[src/rtl/cim_func_pkg.sv]
// Shared types and helpers for the CIM output functional unit.
//
// Contents:
//   t_cim_func_state : FSM state encoding for cim_func_stream.
//   ceil_div         : ceiled integer division, used to size tile counts.
//   saturate         : clamps a 64-bit signed value to a w-bit signed range.
package cim_func_pkg;

  typedef enum logic [2:0] {
    IDLE,
    WAIT,
    READ,
    DRAIN,
    HANDOFF
  } t_cim_func_state;

  function automatic int ceil_div(input int a, input int b);
    return (a + b - 1) / b;
  endfunction

  // The result always fits in w signed bits, so callers may truncate it.
  function automatic logic signed [63:0] saturate(input logic signed [63:0] x, input int w);
    logic signed [63:0] hi;
    logic signed [63:0] lo;
    hi = (64'sd1 <<< (w - 1)) - 64'sd1;
    lo = -(64'sd1 <<< (w - 1));
    if (x > hi) return hi;
    else if (x < lo) return lo;
    else return x;
  endfunction

endpackage

[src/rtl/cim_requant.sv]
// Combinational requantiser for one output element.
//
// Sums the signed partial results of all vertical tiles at full precision,
// optionally clamps negative sums to zero, shifts right arithmetically and
// saturates to out_width signed bits.
//
// Optional feature: define CIM_FUNC_RELU_EN to clamp negative sums to 0
// before the shift (ReLU). Without it the sum is passed through signed.
//
// Ports:
//   tiles  in  v_cim_tiles*in_width  packed partial results, tile v at [v*in_width +: in_width]
//   shift  in  5                     arithmetic right shift amount
//   result out out_width             saturated signed element
module cim_requant
  import cim_func_pkg::*;
#(
  parameter int v_cim_tiles = 1,
  parameter int in_width    = 16,
  parameter int out_width   = 8
) (
  input  logic [v_cim_tiles*in_width-1:0] tiles,
  input  logic [4:0]                      shift,
  output logic [out_width-1:0]            result
);

  // One guard bit beyond the tree growth, so the sum never overflows.
  localparam int acc_width = in_width + $clog2(v_cim_tiles) + 1;

  logic signed [acc_width-1:0] sum;
  logic signed [acc_width-1:0] clamped;
  logic signed [acc_width-1:0] shifted;
  logic signed [63:0]          wide;

  always_comb begin
    sum = '0;
    for (int v = 0; v < v_cim_tiles; v++) begin
      sum = sum + $signed({{(acc_width - in_width){tiles[v*in_width + in_width - 1]}},
                           tiles[v*in_width +: in_width]});
    end

    clamped = sum;
`ifdef CIM_FUNC_RELU_EN
    if (sum[acc_width-1]) clamped = '0;
`endif

    // Shifts of acc_width or more fill with the sign bit, giving 0 or -1.
    shifted = clamped >>> shift;
    wide    = {{(64 - acc_width){shifted[acc_width-1]}}, shifted};
    result  = out_width'(saturate(wide, out_width));
  end

endmodule

[src/rtl/cim_func_stream.sv]
// Output functional unit for one crossbar (CIM) layer.
//
// After the layer's CIM compute finishes, walks every output element n,
// presents crossbar address n mod xbar_size, picks horizontal tile
// n / xbar_size, requantises the summed vertical tiles and streams the
// result to the next layer. When the last element has been accepted it
// releases the crossbar and pulses o_start_next once the next layer is free.
//
// Optional feature: CIM_FUNC_RELU_EN (see cim_requant); port list unchanged.
//
// Handshake: an element moves from o_data to the consumer on any rising
// clk edge where o_valid and i_ready are both high. o_data is held stable
// while o_valid=1 and i_ready=0; a new element is loaded whenever the output
// register is empty or being emptied in the same cycle.
//
// Ports:
//   clk, rst      clock, synchronous active-high reset
//   i_start       pulse, CIM compute for this layer finished (IDLE only)
//   i_cim_busy    crossbar array still computing/writing
//   i_next_busy   next layer's functional unit busy
//   i_shift       requantisation shift, captured when i_start is accepted
//   i_data        tile outputs at o_cim_addr; tile (h,v) at [(h*v_cim_tiles+v)*in_width +: in_width]
//   o_cim_addr    crossbar output address
//   o_busy        unit owns the crossbar outputs
//   o_data        requantised element
//   o_valid       o_data valid
//   i_ready       downstream accepts o_data
//   o_start_next  one-cycle pulse starting the next layer
module cim_func_stream
  import cim_func_pkg::*;
#(
  parameter int input_size  = 201,
  parameter int output_size = 512,
  parameter int xbar_size   = 256,
  parameter int in_width    = 16,
  parameter int out_width   = 8,
  parameter int v_cim_tiles = ceil_div(input_size, xbar_size),
  parameter int h_cim_tiles = ceil_div(output_size, xbar_size)
) (
  input  logic                                         clk,
  input  logic                                         rst,
  input  logic                                         i_start,
  input  logic                                         i_cim_busy,
  input  logic                                         i_next_busy,
  input  logic [4:0]                                   i_shift,
  input  logic [h_cim_tiles*v_cim_tiles*in_width-1:0]  i_data,
  output logic [$clog2(xbar_size)-1:0]                 o_cim_addr,
  output logic                                         o_busy,
  output logic [out_width-1:0]                         o_data,
  output logic                                         o_valid,
  input  logic                                         i_ready,
  output logic                                         o_start_next
);

  localparam int addr_w = $clog2(xbar_size);
  localparam int cnt_w  = (output_size > 1) ? $clog2(output_size) : 1;
  localparam int ht_w   = (h_cim_tiles > 1) ? $clog2(h_cim_tiles) : 1;
  localparam int tile_w = v_cim_tiles * in_width;

  t_cim_func_state      state;
  logic [cnt_w-1:0]     count;
  logic [ht_w-1:0]      h_tile;
  logic [4:0]           shift_q;
  logic [tile_w-1:0]    tile_sel;
  logic [out_width-1:0] requant_out;
  logic                 take;
  logic                 last;

  // Select the vertical tile group of the current horizontal tile.
  always_comb begin
    tile_sel = '0;
    for (int h = 0; h < h_cim_tiles; h++) begin
      if (h_tile == ht_w'(h)) tile_sel = i_data[h*tile_w +: tile_w];
    end
  end

  cim_requant #(
    .v_cim_tiles (v_cim_tiles),
    .in_width    (in_width),
    .out_width   (out_width)
  ) u_requant (
    .tiles  (tile_sel),
    .shift  (shift_q),
    .result (requant_out)
  );

  // Output register is free when empty or being drained this cycle.
  assign take = !o_valid || i_ready;
  assign last = (count == cnt_w'(output_size - 1));

  always_ff @(posedge clk) begin
    if (rst) begin
      state        <= IDLE;
      count        <= '0;
      h_tile       <= '0;
      shift_q      <= '0;
      o_cim_addr   <= '0;
      o_busy       <= 1'b0;
      o_data       <= '0;
      o_valid      <= 1'b0;
      o_start_next <= 1'b0;
    end else begin
      o_start_next <= 1'b0;
      case (state)
        IDLE: begin
          if (i_start) begin
            shift_q <= i_shift;
            o_busy  <= 1'b1;
            state   <= i_cim_busy ? WAIT : READ;
          end
        end
        WAIT: begin
          if (!i_cim_busy) state <= READ;
        end
        READ: begin
          if (take) begin
            o_data  <= requant_out;
            o_valid <= 1'b1;
            if (last) begin
              // Park the walk at the start so no address past the last
              // element is ever presented.
              count      <= '0;
              o_cim_addr <= '0;
              h_tile     <= '0;
              state      <= DRAIN;
            end else begin
              count <= count + 1'b1;
              if (o_cim_addr == addr_w'(xbar_size - 1)) begin
                o_cim_addr <= '0;
                h_tile     <= h_tile + 1'b1;
              end else begin
                o_cim_addr <= o_cim_addr + 1'b1;
              end
            end
          end
        end
        DRAIN: begin
          if (take) begin
            o_valid <= 1'b0;
            o_busy  <= 1'b0;
            state   <= HANDOFF;
          end
        end
        HANDOFF: begin
          if (!i_next_busy) begin
            o_start_next <= 1'b1;
            state        <= IDLE;
          end
        end
        default: state <= IDLE;
      endcase
    end
  end

endmodule

[config.mk]
export PLATFORM = asap7
export DESIGN_NAME = cim_func_stream
export DESIGN_NICKNAME = d
export VERILOG_FILES = /design/src/rtl/cim_func_pkg.sv /design/src/rtl/cim_requant.sv /design/src/rtl/cim_func_stream.sv
export SDC_FILE = /design/constraint.sdc
export NUM_CORES = 1
export LEC_CHECK = 0
export ABC_AREA = 1
export BUFFER_PORTS_ARGS = -buffer_cell BUFx4_ASAP7_75t_R
export CORE_UTILIZATION = 54
export CORNER = WC
export CTS_BUF_LIST = BUFx2_ASAP7_75t_R
export DETAILED_ROUTE_END_ITERATION = 8
export PLACE_DENSITY = 0.78
export SLEW_MARGIN = 20
export SYNTH_ARGS = -nofsm -noshare
export SYNTH_HDL_FRONTEND = slang
export SYNTH_SLANG_ARGS = --single-unit
export TNS_END_PERCENT = 30
[constraint.sdc]
# times in ps, capacitances in fF
create_clock -name clk -period 690 [get_ports clk]
set_input_delay 103.5 -clock clk [delete_from_list [all_inputs] [get_ports clk]]
set_output_delay 103.5 -clock clk [all_outputs]
set_load 0.5 [all_outputs]
==> key figures, run 1 <==
Critical path
  • CP Max Fanout: 15
  • Crit-path cells: INVx6 > NAND2x2 > NAND2x2 > AND2x2 > AOI21x1 > NOR2x1 > AOI21x1 > OAI21x1 > NAND2x1 > AOI21x1
  • Critical path endpoint category: register
  • Crit path buf inv count: 1
  • CP Data Required Time: between 700 and 800 ps
  • CP max stage delay: ~160 ps
  • Worst path slowest cell: DFFHQNx2
  • Top cell by count, worst path: AOI21x1
  • Register-to-register setup slack: 127 ps
  • Critical Path Start Type: register
  • Reg-to-reg endpoint: o_data[0]
  • Launch point of the worst reg-to-reg path: h_tile
  • Critical path's top delay family: simple AND/OR/NAND/NOR gates
  • R2R cell count: 10
  • CP Class: reg -> reg
  • Worst EP arrival: between 600 and 700 ps

Place
  • Placed inst area: 51.7 um^2
  • Post-Place Worst Slack: about 140 ps
  • HPWL after detailed placement: around 670 um
  • RD Place Congestion: 0.556
  • # port buffers: 61

STA
  • Final worst path period share: 81.5%
  • Final setup margin: ~130 ps
  • Final Setup Violations: 0
  • Slew headroom: a little over two fifths
  • Max Transition Viols Final: 0
  • RSZ-0062 raised after global routing: false
  • Worst Max-Slew Pin Slew: about 180 ps
  • FMAX: ~1.8 GHz
  • Final hold viol count: 0
  • Max Clock Skew: 8.42 ps
  • Min cycle time layout: between 500 and 600 ps
  • Post-route setup TNS: 0 ps

Hold path
  • Hold Crit Endpoint: o_start_next
  • Hold Path Stages: 3
  • Worst Hold Class: in -> reg
  • Hold_sp: i_next_busy

Flow run
  • Max_cap viols: 0

Drt
  • Vias per Instance: roughly 6.5
  • ANT nets after route: 0
  • DRT iter0 DRCs: 19
  • Wire per inst: 1.54 um
  • Residual DRC: 0
  • Drt total wl: approximately 790 um
  • Vias: 3326
  • Iteration count of the initial detailed-routing pass: 3

Synthesis
  • Avg Cell Area, Syn: around 0.12 um^2
  • Ys Warns: 1
  • Mapped Area: about 46 um^2
  • Synth Instances: 397
  • Area leader, netlist: DFFHQNx1
  • Yosys reg bits: 37
  • Synthesized Nets: between 400 and 500
  • Post-synth top area share: 23.6%
  • Top post-synthesis cells by area: DFFHQNx1 24%, AOI21x1 11%, OAI21x1 10%, NAND2x1 8.6%, NOR2x1 5.7%
  • Netlist cell types: 29
  • Seq/Total Area, Yosys: a little under a quarter

Power
  • Pwr dens: about 5300 nW/um^2
  • VDD IR max: about 1700 uV
  • Leakage dissipation: 0.637 uW

Floorplanning
  • DIE AREA: approximately 130 um^2
  • I/O Pins: 62
  • Num rows: 33
  • Die Ht: about 11 um
  • Initial core utilization: between 50% and 60%
  • Core Region: between 80 and 90 um^2
  • Die W: roughly 11 um

CTS
  • Maximum clock insertion buffer count: 2
  • H-tree depth: 2
  • Setup bufs post-CTS: 0
  • CTS Hold Bufs: 0
  • Worst-path clk slew: between 50 and 60 ps
  • CTS tree: done
  • Resize count post-CTS: 0
  • Root Driver: BUFx2
  • Clock sink count: 37
  • Worst-Skew Late Latency: a little over 80 ps
  • CTS Buf Count: 5

Layout
  • Ant. Diodes: 0
  • Area grow syn2layout: 14.3%
  • Fin nets: roughly 490
  • Commonest non-fill, non-tap cells in the layout: 61 x BUFx4, 45 x NAND2x1, 43 x INVx1, 43 x AOI21x1, 41 x OAI21x1
  • Post-layout instance area: around 52 um^2
  • Share of cells above drive strength 1: roughly a third
  • Commonest non-fill, non-tap cell in the layout: BUFx4

Run status
  • Status: finished clean

Global route
  • Vias in the first global route: ~3200
  • Largest net degree at the start of global routing: 18
  • All-Layer GR Usage: 8.24%
  • Total grt overflow: 0
  • First-pass GRT wire length: ~1400 um
-- per-stage QoR --
stage | total power [uW] | hold WS, ps | std cells | utilization [%]
3_5_place_dp | 255 | 81.3 | 505 | 63.5
2_1_floorplan | 232 | 75.9 | 397 | -
6_report | 277 | 51.7 | 513 | 64.3
5_1_grt | 290 | 44.1 | 513 | 64.3
3_3_place_gp | 253 | 78.6 | 505 | 63.5
4_1_cts | 278 | 49.5 | 513 | 64.3
-- per-layer routing --
metal | global-route usage (%) | share of wire, % | wire length, um | vias to the layer above
M3 | 16.1 | 46 | 367 | 158
M6 | 0 | 0 | 0 | 0
M7 | 0 | 0 | 0 | -
M5 | 2.33 | 3.0 | 24 | 0
M4 | 2.76 | 9.5 | 75 | 27
M1 | - | - | - | 1409
M2 | 18.9 | 41 | 322 | 1732
-- worst register-to-register path, stage by stage, from the launching register on --
cell and delay, ps:
DFFHQNx2 157, INVx6 57, NAND2x2 30, NAND2x2 40, AND2x2 63, AOI21x1 31, NOR2x1 26, AOI21x1 20
OAI21x1 65, NAND2x1 31, AOI21x1 22
-- cell usage after synthesis --
cell      count
NAND3x1       1
INVx6         1
INVx2         2
XOR2x2        3
AOI21x1      43
DFFHQNx1     37
INVx4         1
NOR3x1        7
BUFx3         1
BUFx5         1
OR3x1         6
OA21x2       16
BUFx6f        2
BUFx2        15
OA211x2       8
NAND2x2      11
NOR2x1       30
AOI211x1      4
BUFx4f        2
BUFx12f       3
AO21x1       26
OAI21x1      41
OR5x1         1
AND5x1        2
INVx1        43
NAND2x1      45
AND3x1       19
AND2x2       25
NOR2x2        1
-- power breakdown --
part	switching, uW	internal, uW	leakage, uW
Sequential	8.99	69.8	0.0981
Combinational	96.6	75.8	0.531
Clock	18.1	7.38	0.00825
Total	124	153	0.637
-- cell families (layout without fill, tap and decap cells) --
group                  count (synthesis)  after routing  synth area share, %
AO/OA/AOI/OAI                        138            138                 33.5
XOR/XNOR                               3              3                 1.05
buffers and inverters                 71            121                 10.5
flip-flops                            37             37                 23.6
AND/OR/NAND/NOR                      148            148                 31.3
-- area by class of cell --
cell class,count,area [um^2]
Fill cell,473,29.1
Timing Repair Buffer,66,6.59
Inverter,47,2.20
Clock buffer,5,0.365
Multi-Input combinational cell,289,30.1
Sequential cell,37,10.8
Clock inverter,3,0.233
Tap cell,66,1.92
-- how the worst max path moves through the flow --
| stage | start | endpoint | slack (ps) | cells after the start |
|---|---|---|---|---|
| 5_1_grt | h_tile | o_data[0] | 103 | 10 |
| 4_1_cts | h_tile | o_data[0] | 129 | 10 |
| 6_report | h_tile | o_data[0] | 127 | 10 |
| 2_1_floorplan | h_tile | o_data[0] | 213 | 11 |
| 3_5_place_dp | h_tile | o_data[0] | 138 | 10 |
| 3_3_place_gp | h_tile | o_data[1] | 152 | 10 |
-- state kept, by name, indices dropped and copies added, names as in the netlist, 3 cells and up --
name        flops
count           9
o_data          8
shift_q         5
o_cim_addr      8
state           3
(Power assumes the default switching activity.)
==> inputs of run 2 (changes only) <==
--- a/config.mk
+++ b/config.mk
@@ -5,13 +5,13 @@
 export SDC_FILE = /design/constraint.sdc
 export NUM_CORES = 1
 export LEC_CHECK = 0
-export ABC_AREA = 1
+export ABC_AREA = 0
 export BUFFER_PORTS_ARGS = -buffer_cell BUFx4_ASAP7_75t_R
 export CORE_UTILIZATION = 54
 export CORNER = WC
 export CTS_BUF_LIST = BUFx2_ASAP7_75t_R
 export DETAILED_ROUTE_END_ITERATION = 8
-export PLACE_DENSITY = 0.78
+export PLACE_DENSITY = 0.79
 export SLEW_MARGIN = 20
 export SYNTH_ARGS = -nofsm -noshare
 export SYNTH_HDL_FRONTEND = slang
==> constraint.sdc (replaced) <==
# times in ps, capacitances in fF
create_clock -name clk -period 560 [get_ports clk]
set_input_delay 84 -clock clk [delete_from_list [all_inputs] [get_ports clk]]
set_output_delay 84 -clock clk [all_outputs]
set_load 0.5 [all_outputs]
==> run 2 against run 1 <==
Clock skew is 1.6 ps higher. Global-route usage up 0.66 points. Non-clock buffer count rose by 8. Sequential share of layout area shrank 0.14 points. Die area decreased by 0.89%. Core utilization is 0.36 points higher. Count of clock-buffer cells in the layout did not move. Sequential power grew 20%. Critical endpoint is now o_data[6]. Largest power group unchanged.
==> key figures, run 2 <==
Layout
  • Storage element area: 10.8 um^2 (about the same)
  • Top reg by flops: count (unchanged)
  • Ant. Diodes: 0 (unchanged)
  • Fin nets: 472 (was 489)
  • Commonest non-fill, non-tap cell in the layout: BUFx4 (unchanged)
  • Area grow syn2layout: 16.1% (was 14.3%)
  • Multi-input logic area: 30.4 um^2 (was 30.1 um^2)
  • Share of cells above drive strength 1: 50.6% (was 32.0%)
  • Post-layout util: 64.6% (was 64.3%)
  • Commonest non-fill, non-tap cells in the layout: 61 x BUFx4, 42 x AND2x2, 37 x DFFHQNx1 (was 61 x BUFx4, 45 x NAND2x1, 43 x INVx1, 43 x AOI21x1, 41 x OAI21x1)
  • Largest registers: count x9, o_cim_addr x8, o_data x8 (unchanged)
  • Largest register FFs: 9 (unchanged)
  • Fill count: 463 (was 473)

Global route
  • Largest net degree at the start of global routing: 31 (was 18)
  • Vias in the first global route: 3368 (was 3219)
  • First-pass GRT wire length: 1480 um (was 1380 um)
  • Total grt overflow: 0 (unchanged)
  • All-Layer GR Usage: 8.90% (was 8.24%)

Synthesis
  • Top post-synthesis cells by count: 42 x AND2x2, 37 x DFFHQNx1, 36 x INVx1 (was 45 x NAND2x1, 43 x AOI21x1, 43 x INVx1)
  • Netlist cell types: 31 (was 29)
  • Ys Warns: 1 (unchanged)
  • Post-synth top area share: 23.8% (was 23.6%)
  • Area leader, netlist: DFFHQNx1 (unchanged)
  • Predominant post-synthesis flop cell: DFFHQNx1 (unchanged)
  • Seq/Total Area, Yosys: 23.8% (was 23.6%)
  • Synthesized Nets: 417 (was 440)
  • Post-synth ARST share: 0% (unchanged)
  • Avg Cell Area, Syn: 0.121 um^2 (was 0.115 um^2)
  • Mapped Area: 45.2 um^2 (was 45.7 um^2)
  • Synth Instances: 374 (was 397)
  • Most common cell in the netlist: AND2x2 (was NAND2x1)
  • Yosys reg bits: 37 (unchanged)
  • Top post-synthesis cells by area: DFFHQNx1 24%, AO211x2 12%, AND2x2 8.1%, OA211x2 6.4%, AND3x1 5.8% (was DFFHQNx1 24%, AOI21x1 11%, OAI21x1 10%, NAND2x1 8.6%, NOR2x1 5.7%)

Place
  • RD Place Congestion: 0.566 (was 0.556)
  • HPWL after detailed placement: 730 um (was 673 um)
  • # port buffers: 61 (unchanged)

Drt
  • M4 wire length: 89 um (was 75 um)
  • Residual DRC: 0 (unchanged)
  • Routed length on M2: 350 um (was 322 um)
  • Iteration count of the initial detailed-routing pass: 4 (was 3)
  • Wire per inst: 1.79 um (was 1.54 um)
  • Vias per Instance: 7.06 (was 6.48)
  • ANT nets after route: 0 (unchanged)
  • Drt total wl: 886 um (was 790 um)
  • M3 wire len: 419 um (was 367 um)
  • DRT iter0 DRCs: 129 (was 19)
  • Vias: 3493 (was 3326)

STA
  • Post-route setup TNS: 0 ps (unchanged)
  • Worst Max-Slew Pin Slew: 114 ps (was 180 ps)
  • Max Clock Skew: 9.98 ps (was 8.42 ps)
  • Final hold viol count: 0 (unchanged)
  • Final Setup Violations: 0 (unchanged)
  • Final worst path period share: 95.3% (was 81.5%)
  • Slew headroom: 64.3% (was 43.7%)
  • Max Transition Viols Final: 0 (unchanged)
  • FMAX: 1.87 GHz (was 1.78 GHz)
  • Min cycle time layout: 534 ps (was 563 ps)
  • RSZ-0062 raised after global routing: false (unchanged)

Hold path
  • Hold Path Stages: 3 (unchanged)
  • Hold Crit Endpoint: o_start_next (unchanged)
  • Hold_sp: i_next_busy (unchanged)
  • Worst Hold Class: in -> reg (unchanged)

Floorplanning
  • Num rows: 33 (unchanged)
  • DIE AREA: 124 um^2 (was 126 um^2)
  • Initial core utilization: 55.6% (was 56.2%)
  • I/O Pins: 62 (unchanged)
  • Die W: 11.2 um (about the same)
  • Core Region: 81.3 um^2 (unchanged)
  • Die Ht: 11.2 um (about the same)

Critical path
  • Critical path's top delay family: compound AO/OA/AOI/OAI gates (was simple AND/OR/NAND/NOR gates)
  • Register-to-register setup slack: 26 ps (was 127 ps)
  • Crit-path cells: BUFx3 > AND2x2 > AO211x2 > AO33x2 > AO221x1 > OR4x1 > AO211x2 > AO22x2 (was INVx6 > NAND2x2 > NAND2x2 > AND2x2 > AOI21x1 > NOR2x1 > AOI21x1 > OAI21x1 > NAND2x1 > AOI21x1)
  • CP Class: reg -> reg (unchanged)
  • Critical Path Start Type: register (unchanged)
  • Reg-to-reg endpoint: o_data[6] (was o_data[0])
  • CP Data Required Time: 636 ps (was 748 ps)
  • Worst EP arrival: 610 ps (was 621 ps)
  • Top cell by count, worst path: AO211x2 (was AOI21x1)
  • R2R cell count: 8 (was 10)
  • Crit path buf inv count: 1 (unchanged)
  • CP max stage delay: 100 ps (was 157 ps)
  • Critical path endpoint category: register (unchanged)
  • Worst path slowest cell: DFFHQNx1 (was DFFHQNx2)
  • CP Max Fanout: 30 (was 15)
  • Launch point of the worst reg-to-reg path: shift_q[0] (was h_tile)

Power
  • Power after layout: 292 uW (was 277 uW)
  • Pwr dens: 5560 nW/um^2 (was 5310 nW/um^2)
  • Leakage dissipation: 0.650 uW (was 0.637 uW)
  • VDD IR max: 1990 uV (was 1710 uV)

CTS
  • H-tree depth: 2 (unchanged)
  • Worst-Skew Late Latency: 79 ps (was 81 ps)
  • Maximum clock insertion buffer count: 2 (unchanged)
  • Clock sink count: 37 (unchanged)
  • Resize count post-CTS: 0 (unchanged)
  • CTS tree: done (unchanged)
  • CTS Hold Bufs: 0 (unchanged)
  • Root Driver: BUFx2 (unchanged)
  • Worst-path clk slew: 50 ps (was 60 ps)
  • CTS Buf Count: 5 (unchanged)
  • Setup bufs post-CTS: 0 (unchanged)

Flow run
  • Max_cap viols: 0 (unchanged)

Run status
  • Status: finished clean (unchanged)
## run 2: cell count changes after synthesis, sizes merged, moves of 14 or more
cell   change
NOR2      -25
AND2      +17
OA211     +17
OR3       +14
AOI21     -30
AO211     +23
NAND2     -32
OAI21     -39
## run 2: kinds of logic after synthesis
kind of cell | synth area share [%]
AO/OA/AOI/OAI | 36.7
AND/OR/NAND/NOR | 28.9
buffers and inverters | 9.06
XOR/XNOR | 1.42
flip-flops | 23.8
## run 2: how the worst max path moves through the flow
stage / endpoint / startpoint / cells after the start / slack (ps)
floorplan: o_data[1] / shift_q[0] / 8 / 73
global placement: o_data[2] / shift_q[0] / 8 / 41
detailed placement: o_data[6] / shift_q[0] / 8 / 35
CTS: o_data[6] / shift_q[0] / 8 / 27
global route: o_data[6] / shift_q[0] / 8 / 8
finish: o_data[6] / shift_q[0] / 8 / 26
## run 2: final cells by class
| type | instances | share of cell area (%) |
|---|---|---|
| multi-input combinational | 272 | 57.8 |
| sequential | 37 | 20.5 |
| clock buffer | 5 | 0.694 |
| timing repair buffer | 74 | 13.7 |
| tap | 66 | 3.66 |
| clock inverter | 2 | 0.250 |
| inverter | 39 | 3.39 |
## run 2: routing by layer
layer  global-route usage [%]  share of wire (%)  up-vias
M1                          -                  -     1454
M2                       20.3                 40     1797
M3                       17.6                 47      206
M4                       2.84                 10       36
M5                       2.41                2.9        0
M6                          0                  0        0
M7                          0                  0        -
## run 2: power breakdown
group,internal (uW),switching [uW]
Combinational,97.1,72.2
Sequential,83.3,11.1
Clock,8.16,19.5
## run 2: worst register-to-register path, stage delays in order (launching register included)
cell	delay, ps
DFFHQNx1	100
BUFx3	65
AND2x2	53
AO211x2	41
AO33x2	64
AO221x1	56
OR4x1	61
AO211x2	49
AO22x2	44
## run 2: through the flow
| step | hold WS [ps] | setup WS [ps] | area (um^2) | std cells |
|---|---|---|---|---|
| 2_1_floorplan | 87.4 | 72.6 | 45.2 | 374 |
| 3_3_place_gp | 93.4 | 41.3 | 52.1 | 488 |
| 3_5_place_dp | 92.9 | 34.7 | 52.1 | 488 |
| 4_1_cts | 39.9 | 27.2 | 52.5 | 495 |
| 5_1_grt | 37.9 | 7.79 | 52.5 | 495 |
| 6_report | 42.2 | 26.2 | 52.5 | 495 |
